### config.mk
export PLATFORM = asap7
export DESIGN_NAME = seq_detector_param
export DESIGN_NICKNAME = d
export VERILOG_FILES = /design/src/rtl/seq_detector_param.sv
export SDC_FILE = /design/constraint.sdc
export NUM_CORES = 1
export LEC_CHECK = 0
export BUFFER_PORTS_ARGS = -buffer_cell BUFx4_ASAP7_75t_R
export CORE_MARGIN = 0.75
export CORE_UTILIZATION = 54
export CORNER = TC
export CTS_BUF_LIST = BUFx4_ASAP7_75t_R BUFx8_ASAP7_75t_R
export DETAILED_ROUTE_END_ITERATION = 12
export PLACE_DENSITY_LB_ADDON = 0.3
export REMOVE_ABC_BUFFERS = 1
export SLEW_MARGIN = 20
export SYNTH_ARGS = -nofsm -noshare
export SYNTH_HDL_FRONTEND = slang
export SYNTH_SLANG_ARGS = --single-unit
### constraint.sdc
# times in ps, capacitances in fF
create_clock -name clk -period 270 [get_ports clk]
set_input_delay 54 -clock clk [delete_from_list [all_inputs] [get_ports clk]]
set_output_delay 54 -clock clk [all_outputs]
set_load 2 [all_outputs]
### src/rtl/seq_detector_param.sv
// Moore serial pattern detector with a run-time programmable pattern and length,
// a selectable overlap policy, an input-valid qualifier and a saturating match counter.
module seq_detector_param #(
  parameter int unsigned       PAT_W       = 8,
  parameter int unsigned       LEN_W       = 4,
  parameter int unsigned       CNT_W       = 8,
  parameter bit                OVERLAP     = 1'b1,
  parameter logic [PAT_W-1:0]  RST_PATTERN = PAT_W'(8'h0D),
  parameter int unsigned       RST_LEN     = 4
) (
  input  logic             clk,
  input  logic             rst,
  input  logic             in_valid_i,
  input  logic             in_bit_i,
  input  logic             cfg_load_i,
  input  logic [PAT_W-1:0] cfg_pattern_i,
  input  logic [LEN_W-1:0] cfg_len_i,
  input  logic             cnt_clr_i,
  output logic             match_o,
  output logic [CNT_W-1:0] match_count_o,
  output logic             armed_o
);

  localparam logic [LEN_W-1:0] PatWLen = LEN_W'(PAT_W);
  localparam logic [CNT_W-1:0] CntMax  = {CNT_W{1'b1}};

  logic [PAT_W-1:0] pattern_q, pattern_d;
  logic [LEN_W-1:0] len_q, len_d;
  logic [PAT_W-1:0] hist_q, hist_d;
  logic [LEN_W-1:0] fill_q, fill_d;
  logic             match_q, match_d;
  logic [CNT_W-1:0] cnt_q, cnt_d;

  logic             accept;
  logic             armed;
  logic [PAT_W-1:0] hist_shift;
  logic [LEN_W-1:0] fill_inc;
  logic [PAT_W-1:0] len_mask;
  logic             detect;

  assign accept     = in_valid_i && !cfg_load_i;
  assign armed      = (len_q != '0);
  assign hist_shift = {hist_q[PAT_W-2:0], in_bit_i};
  assign fill_inc   = (fill_q >= PatWLen) ? PatWLen : fill_q + LEN_W'(1);

  // Only the low len bits of history and pattern take part in the comparison.
  always_comb begin
    len_mask = '0;
    for (int i = 0; i < int'(PAT_W); i++) begin
      len_mask[i] = (i < int'(len_q));
    end
  end

  assign detect = accept && armed && (fill_inc >= len_q) &&
                  (((hist_shift ^ pattern_q) & len_mask) == '0);

  always_comb begin
    pattern_d = pattern_q;
    len_d     = len_q;
    hist_d    = hist_q;
    fill_d    = fill_q;
    match_d   = 1'b0;
    cnt_d     = cnt_q;

    if (cfg_load_i) begin
      pattern_d = cfg_pattern_i;
      len_d     = (cfg_len_i > PatWLen) ? PatWLen : cfg_len_i;
      hist_d    = '0;
      fill_d    = '0;
    end else if (accept) begin
      hist_d  = hist_shift;
      fill_d  = (detect && !OVERLAP) ? '0 : fill_inc;
      match_d = detect;
    end

    // Clear wins over the old value but this cycle's detection still counts.
    if (cnt_clr_i) begin
      cnt_d = detect ? CNT_W'(1) : '0;
    end else if (detect && (cnt_q != CntMax)) begin
      cnt_d = cnt_q + CNT_W'(1);
    end
  end

  always_ff @(posedge clk or posedge rst) begin
    if (rst) begin
      pattern_q <= RST_PATTERN;
      len_q     <= LEN_W'(RST_LEN);
      hist_q    <= '0;
      fill_q    <= '0;
      match_q   <= 1'b0;
      cnt_q     <= '0;
    end else begin
      pattern_q <= pattern_d;
      len_q     <= len_d;
      hist_q    <= hist_d;
      fill_q    <= fill_d;
      match_q   <= match_d;
      cnt_q     <= cnt_d;
    end
  end

  assign match_o       = match_q;
  assign match_count_o = cnt_q;
  assign armed_o       = armed;

endmodule

### asap7_excerpts/config.mk
# From asap7/config.mk (excerpt)
# A value set with ?= is a default, which the design's own settings replace.
export DONT_USE_CELLS          = *x1p*_ASAP7* *xp*_ASAP7*
export DONT_USE_CELLS          += SDF* ICG*
export IO_PLACER_H             ?= M4
export IO_PLACER_V             ?= M5
export PLACE_DENSITY ?= 0.60
export MIN_ROUTING_LAYER       ?= M2
export MIN_CLK_ROUTING_LAYER   ?= M4
export MAX_ROUTING_LAYER       ?= M7
### asap7_excerpts/tech.lef
# From asap7/lef/asap7_tech_1x_201209.lef (excerpt)
LAYER M1
  TYPE ROUTING ;
  DIRECTION VERTICAL ;
  PITCH 0.036 ;
  WIDTH 0.018 ;
END M1
LAYER M2
  TYPE ROUTING ;
  DIRECTION HORIZONTAL ;
  WIDTH 0.018 ;
  PITCH 0.045 0.036 ;
END M2
LAYER M3
  TYPE ROUTING ;
  DIRECTION VERTICAL ;
  PITCH 0.036 ;
  WIDTH 0.018 ;
END M3
LAYER M4
  TYPE ROUTING ;
  DIRECTION HORIZONTAL ;
  PITCH 0.048 ;
  WIDTH 0.024 ;
END M4
LAYER M5
  TYPE ROUTING ;
  DIRECTION VERTICAL ;
  PITCH 0.048 ;
  WIDTH 0.024 ;
END M5
LAYER M6
  TYPE ROUTING ;
  DIRECTION HORIZONTAL ;
  PITCH 0.064 ;
  WIDTH 0.032 ;
END M6
LAYER M7
  TYPE ROUTING ;
  DIRECTION VERTICAL ;
  PITCH 0.064 ;
  WIDTH 0.032 ;
  TYPE ROUTING ;
  DIRECTION VERTICAL ;
END M7
# From asap7/lef/asap7sc7p5t_28_R_1x_220121a.lef (excerpt)
SITE asap7sc7p5t
  CLASS CORE ;
  SIZE 0.054 BY 0.270 ;
END asap7sc7p5t
### asap7_excerpts/setRC.tcl
# From asap7/setRC.tcl (excerpt)
# Resistance in kohm and capacitance in fF, per um of wire. Final timing uses extracted values instead.
set_layer_rc -layer M2 -resistance 4.62311E-02 -capacitance 1.84542E-01
set_layer_rc -layer M3 -resistance 3.63251E-02 -capacitance 1.53955E-01
set_layer_rc -layer M4 -resistance 2.03083E-02 -capacitance 1.89434E-01
set_layer_rc -layer M5 -resistance 1.93005E-02 -capacitance 1.71593E-01
set_layer_rc -layer M6 -resistance 1.18619E-02 -capacitance 1.76146E-01
set_layer_rc -layer M7 -resistance 1.25311E-02 -capacitance 1.47030E-01
set_wire_rc -signal -resistance 3.23151E-02 -capacitance 1.73323E-01
set_wire_rc -clock -resistance 5.13971E-02 -capacitance 1.44549E-01
### asap7_excerpts/cells.lib
/* An excerpt, not the whole library; the values are those that the flow read. It holds, for a
   selection of cell families, the type with the most total area after synthesis (run 1). Some cells
   of the worst setup path after synthesis (run 1) are included. Delay tables are given for some
   arcs of that path. Units and nominal conditions, the same in each file, are given once. Other
   cells, attributes and tables are omitted. */
/* asap7/lib/NLDM/asap7sc7p5t_AO_RVT_TT_nldm_211120.lib.gz */
library (asap7sc7p5t_AO_RVT_TT_nldm_211120) {
  delay_model : table_lookup;
  capacitive_load_unit (1,ff);
  leakage_power_unit : "1pW";
  time_unit : "1ps";
  voltage_unit : "1V";
  input_threshold_pct_fall : 50;
  input_threshold_pct_rise : 50;
  nom_temperature : 25;
  nom_voltage : 0.7;
  output_threshold_pct_fall : 50;
  output_threshold_pct_rise : 50;
  slew_lower_threshold_pct_fall : 10;
  slew_lower_threshold_pct_rise : 10;
  slew_upper_threshold_pct_fall : 90;
  slew_upper_threshold_pct_rise : 90;
  operating_conditions (PVT_0P7V_25C) {
    process : 1;
    temperature : 25;
    voltage : 0.7;
  }
  lu_table_template (delay_template_7x7_x1) {
    variable_1 : input_net_transition;
    variable_2 : total_output_net_capacitance;
  }
  cell (AO31x2_ASAP7_75t_R) {
    area : 0.23328;
    pin (Y) {
      direction : output;
      function : "(A1 * A2 * A3) + (B)";
      max_capacitance : 92.16;
      timing () {
        related_pin : "A1";
        timing_sense : positive_unate;
        timing_type : combinational;
        cell_rise (delay_template_7x7_x1) {
          index_1 ("5, 10, 20, 40, 80, 160, 320");
          index_2 ("1.44, 2.88, 5.76, 11.52, 23.04, 46.08, 92.16");
          values ( \
            "20.5756, 24.2469, 30.6079, 42.4053, 65.3844, 111.077, 202.299", \
            "21.9224, 25.5862, 31.947, 43.7495, 66.7395, 112.431, 203.657", \
            "24.92, 28.5798, 34.9319, 46.732, 69.7254, 115.422, 206.651", \
            "29.8125, 33.5195, 39.983, 51.8386, 74.8576, 120.555, 211.779", \
            "36.4378, 40.1523, 46.6002, 58.573, 81.8348, 127.594, 218.838", \
            "45.6105, 49.4489, 55.8929, 67.775, 90.9724, 137.164, 228.475", \
            "58.1582, 62.3082, 69.0249, 80.9041, 104.092, 149.867, 241.468" \
          );
        }
      }
    }
    pin (A1) {
      direction : input;
      capacitance : 1.10756;
    }
    pin (A2) {
      direction : input;
      capacitance : 1.03094;
    }
    pin (A3) {
      direction : input;
      capacitance : 1.02065;
    }
    pin (B) {
      direction : input;
      capacitance : 0.911775;
    }
  }
}
/* asap7/lib/NLDM/asap7sc7p5t_OA_RVT_TT_nldm_211120.lib.gz */
library (asap7sc7p5t_OA_RVT_TT_nldm_211120) {
  lu_table_template (delay_template_7x7_x1) {
    variable_1 : input_net_transition;
    variable_2 : total_output_net_capacitance;
  }
  cell (OA211x2_ASAP7_75t_R) {
    area : 0.11664;
    leakage_power () {
      value : 158.446;
    }
    pin (Y) {
      direction : output;
      function : "(A1 * B * C) + (A2 * B * C)";
      max_capacitance : 92.16;
    }
    pin (A1) {
      direction : input;
      capacitance : 0.488092;
    }
    pin (A2) {
      direction : input;
      capacitance : 0.516908;
    }
    pin (B) {
      direction : input;
      capacitance : 0.393812;
    }
    pin (C) {
      direction : input;
      capacitance : 0.404454;
    }
  }
  cell (OA21x2_ASAP7_75t_R) {
    area : 0.10206;
    pin (Y) {
      direction : output;
      function : "(A1 * B) + (A2 * B)";
      max_capacitance : 92.16;
      timing () {
        related_pin : "A2";
        timing_sense : positive_unate;
        timing_type : combinational;
        cell_rise (delay_template_7x7_x1) {
          index_1 ("5, 10, 20, 40, 80, 160, 320");
          index_2 ("1.44, 2.88, 5.76, 11.52, 23.04, 46.08, 92.16");
          values ( \
            "20.4887, 24.1613, 30.5242, 42.2934, 65.2524, 110.895, 202.052", \
            "21.9589, 25.6327, 31.9927, 43.7654, 66.7226, 112.372, 203.535", \
            "25.0815, 28.7889, 35.1427, 46.9353, 69.8954, 115.543, 206.698", \
            "30.4579, 34.2161, 40.6171, 52.3912, 75.3931, 120.895, 212.078", \
            "37.5219, 41.3087, 47.7612, 59.6693, 82.7728, 128.479, 219.645", \
            "46.9983, 50.9958, 57.5729, 69.4294, 92.5003, 138.457, 229.699", \
            "59.203, 63.6629, 70.8794, 82.654, 105.725, 151.373, 243.092" \
          );
        }
      }
    }
    pin (A1) {
      direction : input;
      capacitance : 0.554684;
    }
    pin (A2) {
      direction : input;
      capacitance : 0.584891;
    }
    pin (B) {
      direction : input;
      capacitance : 0.572654;
    }
  }
}
/* asap7/lib/NLDM/asap7sc7p5t_SEQ_RVT_TT_nldm_220123.lib */
library (asap7sc7p5t_SEQ_RVT_TT_nldm_220123) {
  cell (DFFASRHQNx1_ASAP7_75t_R) {
    area : 0.37908;
    leakage_power () {
      value : 288.555;
    }
    pin (QN) {
      direction : output;
      function : "IQN";
      max_capacitance : 46.08;
    }
    pin (CLK) {
      direction : input;
      capacitance : 0.462899;
    }
    pin (D) {
      direction : input;
      capacitance : 0.561679;
    }
    pin (RESETN) {
      direction : input;
      capacitance : 0.73979;
    }
    pin (SETN) {
      direction : input;
      capacitance : 1.07945;
    }
    ff (IQN,IQNN) {
      clear : "!SETN";
      clocked_on : "CLK";
      next_state : "!D";
      preset : "!RESETN";
    }
  }
}
/* asap7/lib/NLDM/asap7sc7p5t_SIMPLE_RVT_TT_nldm_211120.lib.gz */
library (asap7sc7p5t_SIMPLE_RVT_TT_nldm_211120) {
  cell (NAND2x1_ASAP7_75t_R) {
    area : 0.08748;
    leakage_power () {
      value : 91.2355;
    }
    pin (Y) {
      direction : output;
      function : "(!A) + (!B)";
      max_capacitance : 46.08;
    }
    pin (A) {
      direction : input;
      capacitance : 0.990183;
    }
    pin (B) {
      direction : input;
      capacitance : 0.990331;
    }
  }
  cell (XNOR2x2_ASAP7_75t_R) {
    area : 0.16038;
    leakage_power () {
      value : 236.537;
    }
    pin (Y) {
      direction : output;
      function : "(A * B) + (!A * !B)";
      max_capacitance : 92.16;
    }
    pin (A) {
      direction : input;
      capacitance : 0.972655;
    }
    pin (B) {
      direction : input;
      capacitance : 0.940348;
    }
  }
}
# Word level (Yosys, flattened, before mapping)

Index checks and enable logic that the tools add are counted.

Add/sub/neg operators: 2
Multipliers: 0
Divide/modulo/power cells: 0
Magnitude comparators: 11
Equality and inequality tests: 1
Shifts and indexed selects: 0
Muxes and demuxes: 11
Bitwise operators: 2
Reduce and logical (&&, ||, !) cells: 10

Operators by type and width:

| kind                  | count |
|---|---|
| $lt A3 B4 Y1 const A  | 4 |
| $mux W4               | 4 |
| $mux W8               | 2 |
| $mux W7               | 2 |
| $add A8 B1 Y8 const B | 1 |
| $and A8 B8 Y8         | 1 |
| $logic_not A8 Y1      | 1 |
| $lt A1 B4 Y1 const A  | 2 |
| $lt A2 B4 Y1 const A  | 2 |
| $ne A8 B8 Y1 const B  | 1 |
| $xor A8 B8 Y8         | 1 |
| $logic_and A1 B1 Y1   | 5 |
| $add A4 B1 Y4 const B | 1 |
| $ge A4 B4 Y1          | 1 |
| $ge A4 B4 Y1 const B  | 1 |
| $gt A4 B4 Y1 const B  | 1 |
| $reduce_bool A2 Y1    | 2 |
| $reduce_bool A4 Y1    | 1 |
| $mux W1               | 3 |
| $logic_not A1 Y1      | 1 |

Register bits after elaboration: 32
Bits in latches: 0
Memory bits (writable): 0
Memory bits (read-only): 0
Input bits: 18
Output and inout port bits: 10
Word-level logic and storage cells: 43
Memories: 0

# Longest topological paths before layout

Gate-level depths: netlist (run 1).

Depth after elaboration: 8
Mapped depth: 8
Gate-level depth less buffers: 6

# Worst setup path before layout (run 1)

OpenSTA, ideal clock, no wires.

Path kind: register -> register
Start point: reg len_q[2]
End point: reg cnt_q[7] (netlist: match_count_o[7])
Data arrival time: 269.2 ps
Path slack: -18.1 ps
Stages on the path, launching flop included: 7
Path buffers: 0
Cell sequence: DFFASRHQNx1 -> INVx1 -> AO31x2 -> AND4x1 -> OR2x2 -> AND5x1 -> OA21x2

Word-level cells in the longest chain between the ends: 6

RTL lines:

| element                                                        | line   | text |
|---|---|---|
| start, declared                                                | 28     | `logic [LEN_W-1:0] len_q, len_d;` |
| start signal, assigned                                         | 87     | `len_q <= LEN_W'(RST_LEN);` |
| start signal, assigned                                         | 94     | `len_q <= len_d;` |
| $lt A1 B4 Y1, or another cell as far along                     | 50     | `len_mask[i] = (i < int'(len_q));` |
| $and A8 B8 Y8 / $logic_and A1 B1 Y1 (equally long branches)    | 55, 54 |  |
| $logic_not A8 Y1 / $logic_and A1 B1 Y1 (equally long branches) | 55, 54 |  |
| $logic_and A1 B1 Y1 (*)                                        | 54     | `assign detect = accept && armed && (fill_inc >= len_q) &&` |
| $logic_and A1 B1 Y1 (*)                                        | 79     | `end else if (detect && (cnt_q != CntMax)) begin` |
| $reduce_bool A2 Y1 (no source line) (*)                        | n/a    |  |
| end signal, assigned                                           | 98     | `cnt_q <= cnt_d;` |
| end, declared                                                  | 32     | `logic [CNT_W-1:0] cnt_q, cnt_d;` |

Mark *: on every way between the ends. The rest lies on a longest branch, timed or not.
A chain may end at the register's enable or synchronous reset.

# Worst setup path after layout (run 1)

Start point: reg fill_q[0]
End point: reg cnt_q[4] (netlist: match_count_o[4])

Word-level cells in the longest chain between the ends: 7

RTL lines:

| element                                              | line | text |
|---|---|---|
| start, declared                                      | 30   | `logic [LEN_W-1:0] fill_q, fill_d;` |
| start signal, assigned                               | 96   | `fill_q <= fill_d;` |
| $add A4 B1 Y4 / $ge A4 B4 Y1 (equally long branches) | 44   | `assign fill_inc = (fill_q >= PatWLen) ? PatWLen : fill_q + LEN_W'(1);` |
| $mux W4 (*)                                          | 44   |  |
| $ge A4 B4 Y1 (*)                                     | 54   |  |
| $logic_and A1 B1 Y1 (*) (2 in series)                | 54   |  |
| $logic_and A1 B1 Y1 (*)                              | 79   |  |
| $reduce_bool A2 Y1 (no source line) (*)              | n/a  |  |

Marked as above.

# The excerpt's cells in the synthesized netlist (run 1)

Cells by type:

| cell                          | count | total area (sq um) |
|---|---|---|
| DFFASRHQNx1                   | 32    | 12.131 |
| NAND2x1                       | 20    | 1.750 |
| OA211x2                       | 14    | 1.633 |
| OA21x2                        | 15    | 1.531 |
| XNOR2x2                       | 7     | 1.123 |
| AO31x2                        | 3     | 0.700 |
| types not in the excerpt (30) | 105   | 9.696 |
| all cells                     | 196   | 28.562 |

# Cell delays on the worst setup path before layout (run 1)

OpenSTA, ideal clock, no wires.

Path kind: register -> register
Clock arrival at the launching flip-flop: 0.0 ps

Arcs:

| cell        | timing arc | edge in and out | input slew (ps) | load capacitance (fF) | cell delay (ps) |
|---|---|---|---|---|---|
| DFFASRHQNx1 | CLK to QN  | rise to fall    | 0.0             | 3.14                  | 66.7 |
| INVx1       | A to Y     | fall to rise    | 39.8            | 5.14                  | 37.4 |
| AO31x2      | A1 to Y    | rise to rise    | 51.3            | 0.57                  | 29.4 |
| AND4x1      | D to Y     | rise to rise    | 9.9             | 3.76                  | 45.3 |
| OR2x2       | B to Y     | rise to rise    | 40.2            | 1.73                  | 29.2 |
| AND5x1      | C to Y     | rise to rise    | 13.0            | 0.58                  | 39.6 |
| OA21x2      | A2 to Y    | rise to rise    | 15.7            | 0.56                  | 21.5 |

Data arrival time: 269.2 ps
Data required time: 251.1 ps
Path slack: -18.1 ps

==> results of run 1 <==
## area by class of cell
class	count	area, sq um	share of cell area (%)
multi-input combinational	126	14.3	37.3
tie	32	1.40	3.65
clock buffer	7	0.860	2.25
tap	52	1.52	3.96
clock inverter	1	0.0729	0.190
inverter	26	1.18	3.08
sequential	32	12.1	31.7
timing repair buffer	70	6.85	17.9
## placed cells by master (no fill, tap or decap), types with 2 or more instances in the layout
master / Yosys / layout
BUFx3: 3 / 38
DFFASRHQNx1: 32 / 32
TIEHIx1: 1 / 32
BUFx4: 0 / 31
INVx1: 25 / 23
NAND2x1: 20 / 20
OA21x2: 15 / 15
OA211x2: 14 / 14
NOR2x1: 8 / 8
AO21x1: 8 / 8
AND3x1: 7 / 7
XNOR2x2: 7 / 7
BUFx6f: 2 / 6
OR3x1: 4 / 4
OR4x1: 4 / 4
OR2x2: 4 / 4
INVx2: 1 / 3
AO22x1: 3 / 3
OA31x2: 3 / 3
AND2x2: 4 / 3
OAI21x1: 3 / 3
AND4x2: 2 / 3
NOR3x1: 3 / 3
AO31x2: 3 / 3
AOI21x1: 3 / 3
AND3x2: 3 / 3
BUFx8: 1 / 2
## timing repair
action                     CTS  global route
setup endpoints to repair   10            10
pin swaps                    5             9
hold buffers                 0             0
gates resized for setup      8             2
setup buffers                5             2
gates cloned                 1             0
## logic make-up (layout without fill, tap and decap cells)
family / after synthesis / in the layout
AO/OA/AOI/OAI: 55 / 55
XOR/XNOR: 8 / 8
buffers and inverters: 37 / 104
flip-flops: 32 / 32
other: 1 / 32
AND/OR/NAND/NOR: 63 / 63
## layer usage
metal  routed length (um)  part of all wire [%]  GRT usage, %  vias to the layer above
M7                      0                     0             0                        -
M6                      0                     0             0                        0
M5                     11                   2.2          2.31                        0
M4                     45                   9.2          3.01                       18
M3                    261                    53          18.1                      109
M2                    172                    35          17.6                     1115
M1                      -                     -             -                      827
## final timing paths
check                                          from                            to  slack (ps)  depth (start not counted)
setup / recovery              fill_q[0]$_DFFE_PP0P_  match_count_o[4]$_DFFE_PP0P_         -23                          8
hold / removal                           cfg_load_i         fill_q[3]$_DFFE_PP0P_          15                          2
setup reg to reg              fill_q[0]$_DFFE_PP0P_  match_count_o[4]$_DFFE_PP0P_         -23                          8
hold reg to reg            pattern_q[1]$_DFFE_PP0P_      pattern_q[1]$_DFFE_PP0P_          72                          2
max in group asynchronous                       rst      pattern_q[0]$_DFFE_PP1P_         194                          3
min in group asynchronous                       rst  match_count_o[3]$_DFFE_PP0P_          27                          3
## critical path, stage by stage (launching register included)
cell	delay, ps
DFFASRHQNx1	76
BUFx3	32
INVx1	13
AND3x1	26
OA21x2	22
OA31x2	33
BUFx3	25
AO21x1	21
AND3x2	28
## state kept, by name, summed over array words and instances (netlist names)
signal	flops
match_o	1
pattern_q	8
fill_q	4
len_q	4
match_count_o	8
hist_q	7
## power breakdown
part	leakage, nW	switching (W)	total, W	internal, W
clock network	1.15	0.0000489	0.000108	0.0000595
registers	5.11	0.00000761	0.000111	0.000103
logic	25.2	0.0000372	0.0000855	0.0000483
## per-stage QoR
stage	hold slack, ps	power (W)	instances	setup WS (ps)	util [%]
floorplan	48.6	0.000164	216	-32.5	-
global placement	71.8	0.000191	330	-24.0	71.4
detailed placement	72.6	0.000192	330	-29.3	71.4
CTS	14.3	0.000304	344	-24.7	74.9
global route	13.3	0.000314	346	-29.0	75.4
finish	15.1	0.000305	346	-23.2	75.4
==> summary.txt, run 1 <==
Die
  – Die height: 8.77 um
  – Core area: 50.8 sq um
  – Die area: 76.9 sq um
  – Die width: 8.77 um
  – Row count: 26
  – Effective utilization at floorplan: 56.2%
  – Boundary Pins: 28

Logic synthesis
  – Syn. warnings: 1
  – Share of the synthesized area in the top cell type: 42.5%
  – Post-Syn Area: 28.6 sq um
  – Post-synthesis xor/xnor area fraction: 4.49%
  – Simple-gate share of the synthesized area: 21.3%
  – Synth cell types: 36
  – Syn_area_per_cell: 0.146 sq um
  – Largest family of logic cells by synthesized area: compound AO/OA/AOI/OAI gates
  – Most used flip-flop cell after synthesis: DFFASRHQNx1
  – Leading post-synthesis cells by cell area: DFFASRHQNx1 (42%), NAND2x1 (6.1%), OA211x2 (5.7%)
  – Yosys top cell by area: DFFASRHQNx1
  – Seq/Total Area, Yosys: 42.5%
  – Adder-cell share of the synthesized area: 0%
  – Compound-cell area share of the yosys netlist: 23.5%
  – Cells after Synth: 196
  – Post-synth ARST share: 100%
  – Cell with the most instances after synthesis: DFFASRHQNx1
  – #FFs+latches synth: 32
  – Top cells by instance count after synthesis: DFFASRHQNx1 (32), INVx1 (25), NAND2x1 (20)

Timing
  – Slew Limit Fails: 0
  – Setup-failing EPs final: 9
  – Max-slew headroom: 80.6%
  – Final worst slack: -23.2 ps
  – RSZ-0062 raised after global routing: yes
  – Tcrit/Tclk final: 109%
  – Setup TNS: -156 ps
  – Max Fclk: 3.41 GHz
  – Slew @ Worst Pin: 61.9 ps
  – Fin. Hold Viols: 0
  – Post-layout min period: 293 ps
  – Setup Skew: 3.28 ps

Setup path
  – WS Path Type: reg -> reg
  – Critical Path RT: 307 ps
  – Critical path capture point type: register
  – Critical Path AT: 330 ps
  – Crit Path Max Fanout: 6
  – Worst Setup Start Kind: register

Route
  – Violation count after the first detailed-routing iteration: 28
  – Routed WL: 490 um
  – Iteration count of the initial detailed-routing pass: 4
  – # DRC: 0
  – Via count: 2069
  – Antenna viol nets, final: 0
  – DR WL/cell: 1.42 um
  – Vias per inst: 5.98

Cells and area
  – Fill count: 252
  – Final instance area: 38.3 sq um
  – Area Growth Syn to Fin: 34.2%
  – Nets: 311
  – N_diodes: 0
  – Share of layout cells above drive strength 1: 47.6%

Job
  – Max cap viols: 0

Clock tree
  – CTS max path bufs: 2
  – Clk sinks: 32
  – CTS root buffer: BUFx4
  – Num CTS Buffers: 5
  – CTS H-tree lvls: 2
  – CTS tree: done
  – Skew-Pair Late Insertion Delay: 55 ps
  – Worst-path clk slew: 20 ps

Place
  – GP Congestion: 0.550
  – Detailed Place HPWL: 372 um
  – Placement Cell Area: 36.3 sq um
  – # port buffers: 27

GRT
  – Vias in the first global route: 1967
  – First-pass GRT wire length: 840 um
  – Largest net degree at the start of global routing: 33
  – Tot GR Track Use: 8.47%
  – Grt ovf: 0

Min path
  – Class of the worst hold path: in -> reg

Outcome
  – Status: finished, violations left
  – Failing checks: negative setup slack

Power and ir drop
  – Pwr/cell area: 7950 nW/um^2
  – Worst VDD drop: 2000 uV
  – Leak: 31.4 nW
No activity file was read; power rests on OpenSTA's default activity.
==> inputs of run 2 (changes only) <==
--- a/config.mk
+++ b/config.mk
@@ -11,7 +11,7 @@
 export CORNER = TC
 export CTS_BUF_LIST = BUFx4_ASAP7_75t_R BUFx8_ASAP7_75t_R
 export DETAILED_ROUTE_END_ITERATION = 12
-export PLACE_DENSITY_LB_ADDON = 0.3
+export PLACE_DENSITY_LB_ADDON = 0.08
 export REMOVE_ABC_BUFFERS = 1
 export SLEW_MARGIN = 20
 export SYNTH_ARGS = -nofsm -noshare
==> run 2 against run 1 <==
Effect of this change:
- the run still ends with negative setup slack unresolved
- count of clock-buffer cells in the layout fell by 1
- register-to-register slack is essentially flat
- sequential share of layout area shrank 0.36 points
- combinational power up 2%
- non-clock buffer count rose by 7
- wire length down 1.6%
- critical endpoint is now match_count_o[2]$_DFFE_PP0P_
- largest cell class unchanged
==> summary.txt, run 2 (same netlist as run 1, synthesis figures left out) <==
Timing
  – Hold slack: 21.3 ps (was 15.1 ps)
  – Setup Skew: 3.75 ps (was 3.28 ps)
  – Fin. Hold Viols: 0 (unchanged)
  – Final worst slack: -24.2 ps (was -23.2 ps)
  – Max-slew headroom: 71.2% (was 80.6%)
  – Max Fclk: 3.40 GHz (was 3.41 GHz)
  – Setup-failing EPs final: 9 (unchanged)
  – Setup TNS: -179 ps (was -156 ps)
  – Slew Limit Fails: 0 (unchanged)
  – Post-layout min period: 294 ps (was 293 ps)
  – RSZ-0062 raised after global routing: yes (unchanged)
  – Tcrit/Tclk final: 109% (about the same)
  – Slew @ Worst Pin: 92.2 ps (was 61.9 ps)

Clock tree
  – CTS max path bufs: 2 (unchanged)
  – CTS H-tree lvls: 2 (unchanged)
  – Skew-Pair Late Insertion Delay: 55 ps (about the same)
  – Clk sinks: 32 (unchanged)
  – Num CTS Buffers: 5 (unchanged)
  – Worst-path clk slew: 21 ps (was 20 ps)
  – CTS tree: done (unchanged)
  – Hold_buf cts: 0 (unchanged)
  – CTS root buffer: BUFx4 (unchanged)

Place
  – Placed Instances: 336 (was 330)
  – Detailed Place HPWL: 380 um (was 372 um)
  – # port buffers: 27 (unchanged)
  – GP Congestion: 0.532 (was 0.550)

Power and ir drop
  – Worst VDD drop: 2530 uV (was 2000 uV)
  – Pwr/cell area: 7570 nW/um^2 (was 7950 nW/um^2)
  – Leak: 32.2 nW (was 31.4 nW)

GRT
  – Tot GR Track Use: 8.78% (was 8.47%)
  – Grt ovf: 0 (unchanged)
  – Vias in the first global route: 2009 (was 1967)
  – First-pass GRT wire length: 873 um (was 840 um)
  – Largest net degree at the start of global routing: 19 (was 33)

Setup path
  – Critical path buffers and inverters: 1 (was 3)
  – CP Depth: 7 (was 8)
  – Critical Path RT: 307 ps (about the same)
  – Critical path capture point type: register (unchanged)
  – Crit Path Max Fanout: 8 (was 6)
  – Worst path top cell family by delay: simple AND/OR/NAND/NOR gates (was flip-flops)
  – Crit-path cells: XNOR2x2, OR4x1, NOR3x1, OA31x2, BUFx6f, AO21x1, AND3x2 (was BUFx3, INVx1, AND3x1, OA21x2, OA31x2, BUFx3, AO21x1, AND3x2)
  – Worst Setup Start Kind: register (unchanged)
  – WS Path Type: reg -> reg (unchanged)
  – CP max stage cell: DFFASRHQNx1 (unchanged)
  – Reg2Reg Depth: 7 (was 8)
  – Slowest stage delay, CP: 65 ps (was 76 ps)
  – Critical Path AT: 331 ps (was 330 ps)

Cells and area
  – Area Growth Syn to Fin: 35.7% (was 34.2%)
  – Leading cell type in the layout, fill and taps excluded: BUFx3 (unchanged)
  – Post-route insts no fill: 353 (was 346)
  – Core Util, Final: 76.3% (was 75.4%)
  – Nets: 318 (was 311)
  – N_diodes: 0 (unchanged)
  – Most frequent cells in the layout: BUFx3 (44), BUFx4 (32), DFFASRHQNx1 (32), TIEHIx1 (32), INVx1 (23) (was BUFx3 (38), DFFASRHQNx1 (32), TIEHIx1 (32))
  – Share of layout cells above drive strength 1: 48.8% (was 47.6%)

Route
  – Wire length on M4: 37 um (was 45 um)
  – Vias per inst: 5.95 (was 5.98)
  – Routed WL: 482 um (was 490 um)
  – Wl on M2: 186 um (was 172 um)
  – Antenna viol nets, final: 0 (unchanged)
  – # DRC: 0 (unchanged)
  – Iteration count of the initial detailed-routing pass: 2 (was 4)
  – Max Used Layer: M5 (unchanged)
  – Violation count after the first detailed-routing iteration: 17 (was 28)
  – DR WL/cell: 1.37 um (was 1.42 um)
  – Via count: 2101 (was 2069)
  – M3 wire len: 245 um (was 261 um)

Outcome
  – Status: finished, violations left (unchanged)
  – Failing checks: negative setup slack (unchanged)

Job
  – Max cap viols: 0 (unchanged)

Min path
  – Class of the worst hold path: in -> async (was in -> reg)

Die
  – Boundary Pins: 28 (unchanged)
  – Effective utilization at floorplan: 56.2% (unchanged)
  – Die area: 76.9 sq um (unchanged)
  – Die height: 8.77 um (unchanged)
  – Core area: 50.8 sq um (unchanged)
  – Row count: 26 (unchanged)
  – Die width: 8.77 um (unchanged)
-- run 2: worst reg2reg max path, stage by stage (launching register included) --
cell	delay [ps]
DFFASRHQNx1	65
XNOR2x2	39
OR4x1	41
NOR3x1	16
OA31x2	44
BUFx6f	26
AO21x1	19
AND3x2	27
-- run 2: final cells by class --
cell class,count,area [sq um]
repair buffers,77,7.48
inverters,26,1.18
tie cells,32,1.40
well taps,52,1.52
fillers,274,12.0
clock inverters,2,0.117
multi-input cells,126,14.2
clock buffers,6,0.685
flip-flops and latches,32,12.1
-- run 2: metal layers --
layer	track usage (%)	vias to the layer above
M6	0	0
M5	2.82	0
M4	2.63	14
M1	-	841
M7	0	-
M2	19.5	1152
M3	17.8	94
-- run 2: final timing paths --
check	startpoint	end	slack, ps
setup / recovery	pattern_q[0]$_DFFE_PP1P_	match_count_o[2]$_DFFE_PP0P_	-24
hold / removal	rst	hist_q[2]$_DFFE_PP0P_	21
setup reg to reg	pattern_q[0]$_DFFE_PP1P_	match_count_o[2]$_DFFE_PP0P_	-24
hold reg to reg	pattern_q[3]$_DFFE_PP1P_	pattern_q[3]$_DFFE_PP1P_	73
max in group asynchronous	rst	match_o$_DFF_PP0_	167
min in group clk	cfg_len_i[1]	len_q[1]$_DFFE_PP0P_	24
-- run 2: through the flow --
stage                     total power [W]  setup slack (ps)  instance area, sq um
final                            0.000293             -24.2                  38.8
after global routing             0.000306             -32.4                  38.8
after CTS                        0.000293             -26.5                  38.5
after detailed placement         0.000193             -32.0                  36.8
after global placement           0.000192             -28.5                  36.8
after floorplan                  0.000164             -32.5                  28.8
-- run 2: what timing repair did --
item,4_1_cts,5_1_grt
pin swaps,10,16
setup buffers,7,2
endpoints found under the setup margin,9,9
gates resized for setup,5,3
-- run 2: power by group --
group          total [W]  switching, W  internal, W
Clock          0.0000959     0.0000484    0.0000476
Combinational  0.0000875     0.0000379    0.0000496
Sequential      0.000110    0.00000651     0.000103
==> inputs of run 3 (changes only) <==
--- a/config.mk
+++ b/config.mk
@@ -7,11 +7,11 @@
 export LEC_CHECK = 0
 export BUFFER_PORTS_ARGS = -buffer_cell BUFx4_ASAP7_75t_R
 export CORE_MARGIN = 0.75
-export CORE_UTILIZATION = 54
+export CORE_UTILIZATION = 30
 export CORNER = TC
 export CTS_BUF_LIST = BUFx4_ASAP7_75t_R BUFx8_ASAP7_75t_R
 export DETAILED_ROUTE_END_ITERATION = 12
-export PLACE_DENSITY_LB_ADDON = 0.08
+export PLACE_DENSITY = 0.57
 export REMOVE_ABC_BUFFERS = 1
 export SLEW_MARGIN = 20
 export SYNTH_ARGS = -nofsm -noshare
==> constraint.sdc (replaced) <==
# times in ps, capacitances in fF
create_clock -name clk -period 270 [get_ports clk]
set_input_delay 27 -clock clk [delete_from_list [all_inputs] [get_ports clk]]
set_output_delay 27 -clock clk [all_outputs]
set_load 2 [all_outputs]
==> run 3 against run 2 <==
Effect of this change:
- the flow still finishes with violations (negative setup slack)
- critical path depth stayed put
- global-route usage is 3.2 points lower
- sequential share of layout area is 1.5 points lower
- count of clock-buffer cells in the layout is 1 higher
- final cell count is 9.6% higher
- clock power is 14% higher
- fmax is 1.1% higher
- total power is 5.0% higher
- sequential power hardly changed
- wire length is 12% higher
- setup slack better by 3.3 ps
- register-to-register slack better by 3 ps
==> summary.txt, run 3 (same netlist as run 1, synthesis figures left out) <==
Place
  – GP Congestion: 0.508 (was 0.532)
  – Dpl ws: -26.7 ps (was -32.0 ps)
  – Placed Instances: 358 (was 336)
  – Detailed Place HPWL: 408 um (was 380 um)
  – # port buffers: 27 (unchanged)

Power and ir drop
  – Worst VDD drop: 2160 uV (was 2530 uV)
  – Pwr/cell area: 7550 nW/um^2 (was 7570 nW/um^2)
  – Net Switching: 0.0000947 W (was 0.0000928 W)
  – Seq pwr share: 35.6% (was 37.4%)
  – Net Sw Frac: 30.8% (was 31.6%)
  – Clock Power Share: 35.3% (was 32.7%)
  – Power Total: 0.000308 W (was 0.000293 W)
  – Gate power share: 29.1% (was 29.8%)
  – Cell-internal power: 0.000213 W (was 0.000200 W)
  – Leak: 33.8 nW (was 32.2 nW)

Die
  – Die height: 11.3 um (was 8.77 um)
  – Boundary Pins: 28 (unchanged)
  – Die area: 127 sq um (was 76.9 sq um)
  – Core area: 91.9 sq um (was 50.8 sq um)
  – Row count: 35 (was 26)
  – Die width: 11.3 um (was 8.77 um)
  – Effective utilization at floorplan: 31.1% (was 56.2%)

Timing
  – Slew @ Worst Pin: 132 ps (was 92.2 ps)
  – Final worst slack: -20.9 ps (was -24.2 ps)
  – Max-slew headroom: 58.7% (was 71.2%)
  – RSZ-0062 raised after global routing: yes (unchanged)
  – Slew Limit Fails: 0 (unchanged)
  – Setup TNS: -127 ps (was -179 ps)
  – Max Fclk: 3.44 GHz (was 3.40 GHz)
  – Setup-failing EPs final: 9 (unchanged)
  – Fin. Hold Viols: 0 (unchanged)
  – Tcrit/Tclk final: 108% (was 109%)
  – Post-layout min period: 291 ps (was 294 ps)
  – Hold slack: 3.28 ps (was 21.3 ps)
  – Setup Skew: 2.73 ps (was 3.75 ps)

Setup path
  – Worst Setup Start Kind: register (unchanged)
  – Critical Path RT: 308 ps (was 307 ps)
  – Critical Path AT: 329 ps (was 331 ps)
  – WS Path Type: reg -> reg (unchanged)
  – Critical path capture point type: register (unchanged)
  – Crit Path Max Fanout: 5 (was 8)

Clock tree
  – Clk sinks: 32 (unchanged)
  – CTS tree: done (unchanged)
  – Worst-path clk slew: 21 ps (about the same)
  – CTS max path bufs: 2 (unchanged)
  – CTS root buffer: BUFx4 (unchanged)
  – Skew-Pair Late Insertion Delay: 54 ps (was 55 ps)
  – CTS H-tree lvls: 2 (unchanged)
  – Num CTS Buffers: 5 (unchanged)

GRT
  – Largest net degree at the start of global routing: 21 (was 19)
  – First-pass GRT wire length: 906 um (was 873 um)
  – Grt ovf: 0 (unchanged)
  – Vias in the first global route: 2111 (was 2009)
  – Tot GR Track Use: 5.59% (was 8.78%)

Outcome
  – Failing checks: negative setup slack (unchanged)
  – Status: finished, violations left (unchanged)

Route
  – Via count: 2139 (was 2101)
  – # DRC: 0 (unchanged)
  – Vias per inst: 5.53 (was 5.95)
  – Routed WL: 542 um (was 482 um)
  – Violation count after the first detailed-routing iteration: 39 (was 17)
  – DR WL/cell: 1.40 um (was 1.37 um)
  – Iteration count of the initial detailed-routing pass: 2 (unchanged)
  – Antenna viol nets, final: 0 (unchanged)

Job
  – Max cap viols: 0 (unchanged)

Cells and area
  – Share of layout cells above drive strength 1: 52.4% (was 48.8%)
  – Nets: 334 (was 318)
  – Most frequent cells in the layout: BUFx3 (50), BUFx4 (32), DFFASRHQNx1 (32), TIEHIx1 (32), INVx1 (22) (was BUFx3 (44), BUFx4 (32), DFFASRHQNx1 (32), TIEHIx1 (32), INVx1 (23))
  – Leading cell type in the layout, fill and taps excluded: BUFx3 (unchanged)
  – N_diodes: 0 (unchanged)
  – Area Growth Syn to Fin: 42.7% (was 35.7%)
  – Post-route insts no fill: 387 (was 353)

Min path
  – Class of the worst hold path: in -> reg (was in -> async)
-- run 3: cell count changes in the layout (fill, tap and decap cells not counted), sizes merged --
cell  change
BUF      +16
INV       -1
OA31      +1
-- run 3: stage by stage --
stage,util [%],area (sq um)
finish,44.4,40.8
global route,44.4,40.8
CTS,43.4,39.8
detailed placement,40.9,37.6
global placement,40.9,37.6
floorplan,-,28.8
-- run 3: final timing paths --
kind	start	endpoint	slack [ps]	cells after the start
setup / recovery	fill_q[0]$_DFFE_PP0P_	match_count_o[7]$_DFFE_PP0P_	-21	7
hold / removal	cfg_load_i	fill_q[3]$_DFFE_PP0P_	3	3
setup reg to reg	fill_q[0]$_DFFE_PP0P_	match_count_o[7]$_DFFE_PP0P_	-21	7
hold reg to reg	pattern_q[3]$_DFFE_PP1P_	pattern_q[3]$_DFFE_PP1P_	72	2
max in group asynchronous	rst	fill_q[3]$_DFFE_PP0P_	184	3
min in group asynchronous	rst	pattern_q[6]$_DFFE_PP0P_	5	2
-- run 3: final cells by class --
| type | instances | area [sq um] |
|---|---|---|
| fillers | 498 | 51.1 |
| multi-input cells | 127 | 14.7 |
| flip-flops and latches | 32 | 12.1 |
| repair buffers | 92 | 8.37 |
| well taps | 70 | 2.04 |
| tie cells | 32 | 1.40 |
| inverters | 26 | 1.20 |
| clock buffers | 7 | 0.860 |
| clock inverters | 1 | 0.0729 |
-- run 3: metal layers --
metal	vias to the layer above	wire length, um	global-route usage (%)
M1	877	-	-
M2	1175	214	12.0
M3	76	279	11.8
M4	11	40	1.97
M5	0	8	1.34
M6	0	0	0
M7	-	0	0
-- run 3: what timing repair did --
action,CTS,global route
endpoints found under the setup margin,9,9
hold buffers,9,4
pin swaps,9,19
gates resized for setup,4,5
endpoints found under the hold margin,10,4
gates cloned,1,0
setup buffers,4,3
-- run 3: power by group through the flow --
stage          sequential, W  combinational [W]  clock [W]
2_1_floorplan       0.000115          0.0000492          0
3_3_place_gp        0.000112          0.0000810          0
3_5_place_dp        0.000113          0.0000814          0
4_1_cts             0.000110          0.0000869   0.000111
5_1_grt             0.000110          0.0000941   0.000116
6_report            0.000109          0.0000897   0.000109
-- run 3: worst max-delay path, stage by stage, from the launching register on --
cell	delay, ps
DFFASRHQNx1	74
BUFx3	30
OA31x2	29
OR3x1	31
NAND2x1	23
BUFx3	25
AND5x2	40
OA21x2	22
